==> src/rtl/fifo_tx_arb_pkg.sv <==
// Shared types and constants for the FIFO-to-UART TX arbiter.
package fifo_tx_arb_pkg;

  typedef enum logic [1:0] {
    IDLE    = 2'd0,
    READ    = 2'd1,
    CAPTURE = 2'd2,
    LOAD    = 2'd3
  } state_t;

  // Last LOAD cycle count before a stuck transfer is abandoned.
  localparam logic [5:0] TIMEOUT_MAX = 6'h3F;

endpackage

==> src/rtl/fifo_tx_arbiter_rr_arbiter.sv <==
// Combinational round-robin selector: first requester above last_grant, with wrap.
module rr_arbiter
  import fifo_tx_arb_pkg::*;
#(
  parameter int unsigned NUM_FIFOS = 4,
  parameter int unsigned CW        = $clog2(NUM_FIFOS)
) (
  input  logic [NUM_FIFOS-1:0] req,
  input  logic [CW-1:0]        last_grant,
  output logic [CW-1:0]        grant,
  output logic                 grant_valid
);

  logic [CW-1:0] w_idx;

  // Scan upward from last_grant+1; the first requester found wins.
  always_comb begin
    grant       = '0;
    grant_valid = 1'b0;
    w_idx       = '0;
    for (int unsigned i = 1; i <= NUM_FIFOS; i++) begin
      w_idx = CW'((32'(last_grant) + i) % NUM_FIFOS);
      if (!grant_valid && req[w_idx]) begin
        grant       = w_idx;
        grant_valid = 1'b1;
      end
    end
  end

endmodule

==> src/rtl/fifo_tx_arbiter.sv <==
// Shares one UART transmitter among several channel FIFOs, round-robin,
// one word per grant, with a 64-cycle load timeout.
module fifo_tx_arbiter
  import fifo_tx_arb_pkg::*;
#(
  parameter int unsigned NUM_FIFOS = 4,
  parameter int unsigned DATA_W    = 8
) (
  input  logic                          clk,
  input  logic                          reset_n,
  input  logic [NUM_FIFOS-1:0]          fifo_empty,
  input  logic [NUM_FIFOS*DATA_W-1:0]   fifo_data,
  input  logic [NUM_FIFOS-1:0]          chan_en,
  input  logic                          tx_busy,
  output logic [NUM_FIFOS-1:0]          read_fifo_n,
  output logic [DATA_W-1:0]             tx_data,
  output logic                          ld_tx_data,
  output logic [$clog2(NUM_FIFOS)-1:0]  active_chan,
  output logic                          timeout_err
);

  localparam int unsigned CW = $clog2(NUM_FIFOS);

  state_t                r_state;
  logic [CW-1:0]         r_grant;
  logic [CW-1:0]         r_last_grant;
  logic [5:0]            r_count;
  logic [NUM_FIFOS-1:0]  r_read_fifo_n;
  logic [DATA_W-1:0]     r_tx_data;
  logic                  r_ld_tx_data;
  logic [CW-1:0]         r_active_chan;
  logic                  r_timeout_err;

  logic [NUM_FIFOS-1:0]  w_req;
  logic [CW-1:0]         w_grant;
  logic                  w_grant_valid;

  // Channels that have data and are allowed to be serviced.
  always_comb begin
    w_req = ~fifo_empty & chan_en;
  end

  rr_arbiter #(
    .NUM_FIFOS (NUM_FIFOS),
    .CW        (CW)
  ) u_rr (
    .req         (w_req),
    .last_grant  (r_last_grant),
    .grant       (w_grant),
    .grant_valid (w_grant_valid)
  );

  // Transfer sequencer; every output is a register set one cycle ahead of its state.
  always_ff @(posedge clk or negedge reset_n) begin
    if (!reset_n) begin
      r_state       <= IDLE;
      r_grant       <= '0;
      r_last_grant  <= CW'(NUM_FIFOS - 1);
      r_count       <= '0;
      r_read_fifo_n <= '1;
      r_tx_data     <= '0;
      r_ld_tx_data  <= 1'b0;
      r_active_chan <= '0;
      r_timeout_err <= 1'b0;
    end else begin
      r_timeout_err <= 1'b0;
      case (r_state)
        IDLE: begin
          if (!tx_busy && w_grant_valid) begin
            r_grant       <= w_grant;
            r_active_chan <= w_grant;
            r_read_fifo_n <= ~(NUM_FIFOS'(1) << w_grant);
            r_state       <= READ;
          end
        end
        READ: begin
          r_read_fifo_n <= '1;
          r_state       <= CAPTURE;
        end
        CAPTURE: begin
          r_tx_data    <= fifo_data[r_grant*DATA_W +: DATA_W];
          r_ld_tx_data <= 1'b1;
          r_count      <= '0;
          r_state      <= LOAD;
        end
        LOAD: begin
          if (tx_busy || r_count == TIMEOUT_MAX) begin
            r_ld_tx_data  <= 1'b0;
            r_last_grant  <= r_grant;
            r_timeout_err <= ~tx_busy;
            r_state       <= IDLE;
          end else begin
            r_count <= r_count + 6'd1;
          end
        end
        default: r_state <= IDLE;
      endcase
    end
  end

  assign read_fifo_n = r_read_fifo_n;
  assign tx_data     = r_tx_data;
  assign ld_tx_data  = r_ld_tx_data;
  assign active_chan = r_active_chan;
  assign timeout_err = r_timeout_err;

endmodule

==> config.mk <==
export PLATFORM = ihp-sg13g2
export DESIGN_NAME = fifo_tx_arbiter
export DESIGN_NICKNAME = d
export VERILOG_FILES = /design/src/rtl/fifo_tx_arb_pkg.sv /design/src/rtl/fifo_tx_arbiter_rr_arbiter.sv /design/src/rtl/fifo_tx_arbiter.sv
export SDC_FILE = /design/constraint.sdc
export NUM_CORES = 1
export LEC_CHECK = 0
export BUFFER_PORTS_ARGS = -buffer_cell sg13g2_buf_2
export CORE_MARGIN = 24
export CORE_UTILIZATION = 45
export CTS_BUF_LIST = sg13g2_buf_16
export CTS_CLUSTER_DIAMETER = 200
export DETAILED_ROUTE_END_ITERATION = 12
export PLACE_DENSITY_LB_ADDON = 0.15
export SYNTH_ARGS = -nofsm -noshare
export SYNTH_HDL_FRONTEND = slang
export SYNTH_SLANG_ARGS = --single-unit
export TNS_END_PERCENT = 100
==> constraint.sdc <==
create_clock -name clk -period 1 [get_ports clk]
set_input_delay 0.05 -clock clk [delete_from_list [all_inputs] [get_ports clk]]
set_output_delay 0.05 -clock clk [all_outputs]
set_load 0.01 [all_outputs]
==> results.yml, run 1 <==
critical_path:
  cp-end-kind: "flop"
  ff2ff_path_depth: 6
  crit_fanout: 4
  arrival_ns: 1.01
  rrSetupSlack_ns: 0.003
  critical_path_required_ns: 1.02
  r2r_end: "r_count[0]$_DFFE_PN0P_"
  criticalPathCategory: "reg -> reg"
  path_cells: "and4_2 > nand3_1 > buf_4 > and2_1 > o21ai_1 > a21o_1"
  slowest_delay_ns: 0.19
  cp-start-kind: "flop"
  worstReg2RegStart: "r_count[1]$_DFFE_PN0P_"
  cp_slowest_cell: "and4_2"
synth:
  synth-simple-area-share_pct: 18.25
  ys_top_cells_by_area: "dfrbpq_1 49%, mux4_1 12%, mux2_1 6.2%, o21ai_1 5.6%, nand2_1 3.3%"
  avgSynthCellArea_um2: 18.68
  syn_area_um2: 2615
  ys_ff_latch: 26
  synth-compound-area-share_pct: 11.45
  syn_inst: 140
  synth_comb_area_leader: "simple AND/OR/NAND/NOR gates"
  synth_xor_area_share_pct: 0
  synth-warning-count: 1
  yosysSeqAreaShare_pct: 48.72
  synth_top_area_cell: "dfrbpq_1"
  synth_cell_types: 26
  synth_ff_type: "dfrbpq_1"
  syn_nets: 183
  synth.area.mux_share_pct: 17.90
  synth_top_area_share_pct: 48.72
die:
  rows: 19
  dieArea_um2: 15430
  initial_core_util_pct: 48.00
  core_um2: 5447
  die_x_um: 124.2
  ios: 59
  well_tap_count: 0
  dieHeight_um: 124.2
clock_network:
  clk_latency_ns: 0.13
  cts_max_path_buffers: 2
  cts_buffers: 5
  path_clk_slew_ns: 0.02
  h-tree-depth: 2
  cts_tree: "done"
  cts-root-buf: "buf_16"
  numClockSinks: 26
sta:
  holdWs_ns: 0.08090
  hold_viol: 0
  fin_skew_ns: 0.0004014
  relSlewSlack_pct: 91.29
  fin_crit_sh_pct: 99.65
  fmax_mhz: 1004
  setup_viol: 0
  report.final.slew_viol_count: 0
  rsz0062_at_grt: "yes"
  setup_tns_ns: 0
  setup_slack_ns: 0.003483
  post-route-min-period_ns: 0.9965
  worstMarginPinSlew_ns: 0.2185
  drv_fanout: 0
global_routing:
  grt_max_degree: 9
  first_global_vias: 1335
  grt_pass1_wl_um: 9403
  antenna_found_initial: 0
  gr-total-overflow: 0
  grtUsageTotal_pct: 5.522
route:
  metal4_length_um: 100
  drtIter0Drc: 95
  vias: 1285
  antenna_left: 0
  firstDrtPassIters: 4
  wirelength_metal2_um: 3931
  drc: 0
  wirelength_um: 6246
  routedWlPerCell_um: 28.26
  route.metal3.wl_um: 2213
  vias_per_cell: 5.814
power_and_ir_drop:
  power.total_mw: 4.744
  power_density_nw_per_um2: 1338
  leakage_nw: 144.0
  p_seq_share_pct: 45.4
  sw_frac_of_total_pct: 24.04
  p_int_mw: 3.603
  peakVddDrop_v: 0.005173
  power.share.clock_pct: 21.9
  switchingPower_mw: 1.140
  pwr-share-comb_pct: 32.7
place:
  post_dp_cell_area_um2: 3266
  io_buffers: 58
  dp.final_hpwl_um: 5138
  gp_congestion: 0.5209
  dp_slack_ns: -0.04634
layout:
  layout.nets: 264
  layout-drive-gt1-share_pct: 33.94
  antenna_cells: 0
  stdcell_area_um2: 3545
  areaGrowthSynthToFinish_pct: 35.60
outcome:
  outcome: "complete, no violations"
worst_hold_path:
  whs_path_depth: 2
  min_path_type: "in -> reg"
  holdPathEnd: "timeout_err$_DFF_PN0_"
  hp-start: "tx_busy"
job:
  cap_violations: 0
==> cells by family after synthesis <==
group,count (synthesis)
AO/OA/AOI/OAI,30
multiplexers,17
buffers and inverters,15
flip-flops,26
AND/OR/NAND/NOR,52
==> placed cells by master (no fill, tap or decap), drive strengths merged <==
cell,n
and4,1
and2,3
nor2,6
a21oi,6
nor3,2
buf,85
nand3,5
nand2,13
a21o,5
nand4,4
dfrbpq,26
nor2b,8
nor4,1
a22oi,2
a221oi,1
mux2,9
or3,1
o21ai,16
nand2b,6
or4,2
mux4,8
inv,11
==> power by group through the flow <==
stage          registers (mW)  logic (mW)  clock network, mW
4_1_cts                  2.16        1.57               1.05
2_1_floorplan            2.15       0.976                  0
5_1_grt                  2.19        1.69               1.10
3_3_place_gp             2.16        1.52                  0
3_5_place_dp             2.16        1.57                  0
6_report                 2.15        1.55               1.04
==> worst max-delay path by stage <==
| stage | to | from |
|---|---|---|
| 2_1_floorplan | r_count[0]$_DFFE_PN0P_ | r_count[2]$_DFFE_PN0P_ |
| 6_report | r_count[0]$_DFFE_PN0P_ | r_count[1]$_DFFE_PN0P_ |
| 3_3_place_gp | r_count[0]$_DFFE_PN0P_ | r_count[3]$_DFFE_PN0P_ |
| 4_1_cts | r_last_grant[1]$_DFFE_PN1P_ | r_count[3]$_DFFE_PN0P_ |
| 5_1_grt | r_count[0]$_DFFE_PN0P_ | r_count[1]$_DFFE_PN0P_ |
| 3_5_place_dp | r_last_grant[1]$_DFFE_PN1P_ | r_count[3]$_DFFE_PN0P_ |
==> per-layer routing <==
metal / share of wire [%] / GRT usage [%]
Metal2: 63 / 16.21
Metal3: 35 / 6.999
Metal4: 1.6 / 0
Metal5: 0 / 0
==> Yosys cell counts, types with 2 or more instances <==
| master | count |
|---|---|
| a21o_1 | 5 |
| a21oi_1 | 6 |
| a22oi_1 | 2 |
| and2_1 | 3 |
| buf_1 | 4 |
| buf_2 | 2 |
| dfrbpq_1 | 26 |
| inv_1 | 9 |
| mux2_1 | 9 |
| mux4_1 | 8 |
| nand2_1 | 12 |
| nand2b_1 | 6 |
| nand3_1 | 5 |
| nand4_1 | 4 |
| nor2_1 | 6 |
| nor2b_1 | 7 |
| nor3_1 | 2 |
| o21ai_1 | 16 |
==> critical path: cells and delay by family, from the launching register on <==
kind,cells,cell delay [ns]
compound gates,2,0.22
buf+inv,1,0.11
flops,1,0.18
simple gates,3,0.38
==> what timing repair did <==
action	4_1_cts	5_1_grt
gates cloned	0	0
pin swaps	1	3
hold buffers	0	0
resized for setup	0	2
setup buffers	1	3
setup endpoints to repair	7	11
==> flip-flops by register name, summed over array words and instances, names as in the netlist <==
register	count
active_chan	2
ld_tx_data	1
r_count	6
r_last_grant	2
r_state	2
read_fifo_n	4
timeout_err	1
tx_data	8
==> final cells by class <==
cell class | instances | area [µm²]
clock buffers | 5 | 226.8
clock inverters | 2 | 10.89
inverters | 9 | 48.99
flip-flops and latches | 26 | 1276
fillers | 277 | 1901
multi-input cells | 99 | 1246
repair buffers | 80 | 736.6
==> per-stage QoR <==
stage,utilization (%),cells
floorplan,-,140
global placement,59.96,210
detailed placement,59.96,210
CTS,64.59,218
global route,65.09,221
finish,65.09,221
(Power assumes the default switching activity.)
==> inputs of run 2 (changes only) <==
Settings changed: CTS_CLUSTER_DIAMETER 200 to 120, SYNTH_HIERARCHICAL from default to 1.
==> results.yml, run 2 <==
clock_network:
  cts_max_path_buffers: 2
  path_clk_slew_ns: 0.02
  cts-root-buf: "buf_16"
  cts_buffers: 5
  cts_tree: "done"
  h-tree-depth: 2
  clk_latency_ns: 0.13
  cts_hold_buf: 0
  numClockSinks: 26
layout:
  regArea_um2: 1276
  n_fill_cell: 270
  layout.nets: 255
  multi_input_comb_area_um2: 1150
  areaGrowthSynthToFinish_pct: 33.85
  final_cell_mix: "61 x buf_2, 25 x dfrbpq_1, 16 x buf_1"
  fin_util_pct: 63.22
  layout-drive-gt1-share_pct: 35.38
  largest_reg_flops: 8
  antenna_cells: 0
  final_common_cell: "buf_2"
die:
  initial_core_util_pct: 47.23
  dieArea_um2: 15220
  dieHeight_um: 123.4
  core_um2: 5412
  die_x_um: 123.4
  well_tap_count: 0
  rows: 19
  ios: 59
sta:
  rsz0062_at_grt: "yes"
  setup_slack_ns: -0.005057
  setup_viol: 1
  fmax_mhz: 995.0
  fin_crit_sh_pct: 100.5
  drv_fanout: 0
  fin_skew_ns: 0.001501
  worstMarginPinSlew_ns: 0.2243
  report.final.slew_viol_count: 0
  post-route-min-period_ns: 1.005
  relSlewSlack_pct: 91.06
  hold_viol: 0
global_routing:
  gr-total-overflow: 0
  grt_pass1_wl_um: 8503
  antenna_found_initial: 0
  first_global_vias: 1296
  grtUsageTotal_pct: 4.929
  grt_max_degree: 9
synth:
  syn_nets: 175
  avgSynthCellArea_um2: 19.37
  yosysMostFrequentCell: "dfrbpq_1"
  synth-simple-area-share_pct: 16.82
  ys_ff_latch: 26
  syn_inst: 132
  yosysSeqAreaShare_pct: 49.82
  synth_cell_types: 29
  synth_comb_area_leader: "multiplexers"
  synth_xor_area_share_pct: 0
  ys_top_cells_by_area: "dfrbpq_1 50%, mux4_1 12%, mux2_1 7.8%, o21ai_1 3.9%, nand2_1 3.7%"
  synth_ff_type: "dfrbpq_1"
  synth-compound-area-share_pct: 8.300
  synth_top_area_cell: "dfrbpq_1"
  synth_common_cells: "26 x dfrbpq_1, 15 x inv_1, 13 x nand2_1"
  synth-warning-count: 4
  syn_area_um2: 2556
  synth.area.mux_share_pct: 19.73
  synth_top_area_share_pct: 49.82
route:
  vias: 1222
  drtIter0Drc: 76
  vias_per_cell: 5.764
  antenna_left: 0
  routedWlPerCell_um: 26.30
  drc: 0
  wirelength_um: 5576
  firstDrtPassIters: 4
place:
  io_buffers: 58
  dp_slack_ns: -0.06168
  dp.final_hpwl_um: 4720
  gp_congestion: 0.6201
critical_path:
  cp-start-kind: "flop"
  arrival_ns: 1.02
  worstReg2RegStart: "r_last_grant[0]$_DFFE_PN1P_"
  critical_path_required_ns: 1.02
  r2r_end: "active_chan[1]$_DFFE_PN0P_"
  ff2ff_path_depth: 7
  crit_fanout: 3
  criticalPathCategory: "reg -> reg"
  rrSetupSlack_ns: -0.005
  cp-end-kind: "flop"
power_and_ir_drop:
  leakage_nw: 150.4
  power_density_nw_per_um2: 1329
  peakVddDrop_v: 0.006483
outcome:
  outcome: "finished, violations left"
  failed_checks: "setup timing"
worst_hold_path:
  min_path_type: "in -> async"
job:
  cap_violations: 0
run 2: cell count changes after synthesis, moves of 3 or more:
cell | before | now
o21ai_1 | 16 | 11
a21o_1 | 5 | 0
nand4_1 | 4 | 0
nand2b_1 | 6 | 1
inv_1 | 9 | 15
nand3_1 | 5 | 2
buf_1 | 4 | 1
run 2: area by class of cell:
cell class | instances | area share (%)
inverter | 15 | 2.598
sequential | 26 | 37.27
timing repair buffer | 77 | 19.57
clock inverter | 2 | 0.3181
clock buffer | 5 | 6.628
multi-input combinational | 87 | 33.62
run 2: worst max-delay path by stage:
stage                                       endpoint  cells past startpoint                   startpoint
final                     active_chan[1]$_DFFE_PN0P_                      7  r_last_grant[0]$_DFFE_PN1P_
after global routing      active_chan[1]$_DFFE_PN0P_                      7  r_last_grant[0]$_DFFE_PN1P_
after CTS                 read_fifo_n[3]$_DFFE_PN1P_                      6  r_last_grant[0]$_DFFE_PN1P_
after detailed placement  read_fifo_n[0]$_DFFE_PN1P_                      7                   chan_en[1]
after global placement    read_fifo_n[2]$_DFFE_PN1P_                      6                   chan_en[1]
after floorplan           read_fifo_n[0]$_DFFE_PN1P_                      6                   chan_en[3]
run 2: what timing repair did:
item / in CTS / in global routing
setup buffers: 0 / 5
resized for setup: 0 / 5
setup endpoints to repair: 0 / 7
hold endpoints to repair: 0 / 0
run 2: report_power, final:
| part | switching [mW] | total, mW | internal [mW] |
|---|---|---|---|
| Sequential | 0.176 | 2.12 | 1.94 |
| Clock | 0.295 | 1.03 | 0.734 |
| Combinational | 0.592 | 1.40 | 0.810 |
run 2: cells by family (layout without fill, tap and decap cells):
logic type,after synthesis,count (layout)
buf+inv,19,99
mux,19,19
flops,26,26
simple gates,47,47
compound gates,21,21
run 2: worst max-delay path, cell delays in order, from the launching register on:
cell	delay, ns
dfrbpq_2	0.20
inv_4	0.03
o21ai_1	0.04
o21ai_1	0.08
a221oi_1	0.21
nand3_1	0.19
buf_1	0.11
nand2_1	0.03
run 2: metrics by stage:
step | area, µm² | power [mW] | hold slack (ns) | cells | TNS (ns)
6_report | 3422 | 4.549 | 0.1565 | 212 | -0.005057
5_1_grt | 3422 | 4.775 | 0.1582 | 212 | -0.1854
3_5_place_dp | 3135 | 3.528 | 0.2781 | 200 | -0.2422
4_1_cts | 3373 | 4.565 | 0.1484 | 207 | 0
3_3_place_gp | 3135 | 3.494 | 0.2754 | 200 | 0
2_1_floorplan | 2556 | 3.067 | 0.1470 | 132 | 0
run 2: per-layer routing:
metal   up-vias  routed length (µm)  global-route usage [%]
Metal2      555                2965                   11.79
Metal4        0                  27                       0
Metal5        -                   0                       0
Metal1      656                   -                       -
Metal3       11                2583                   8.310
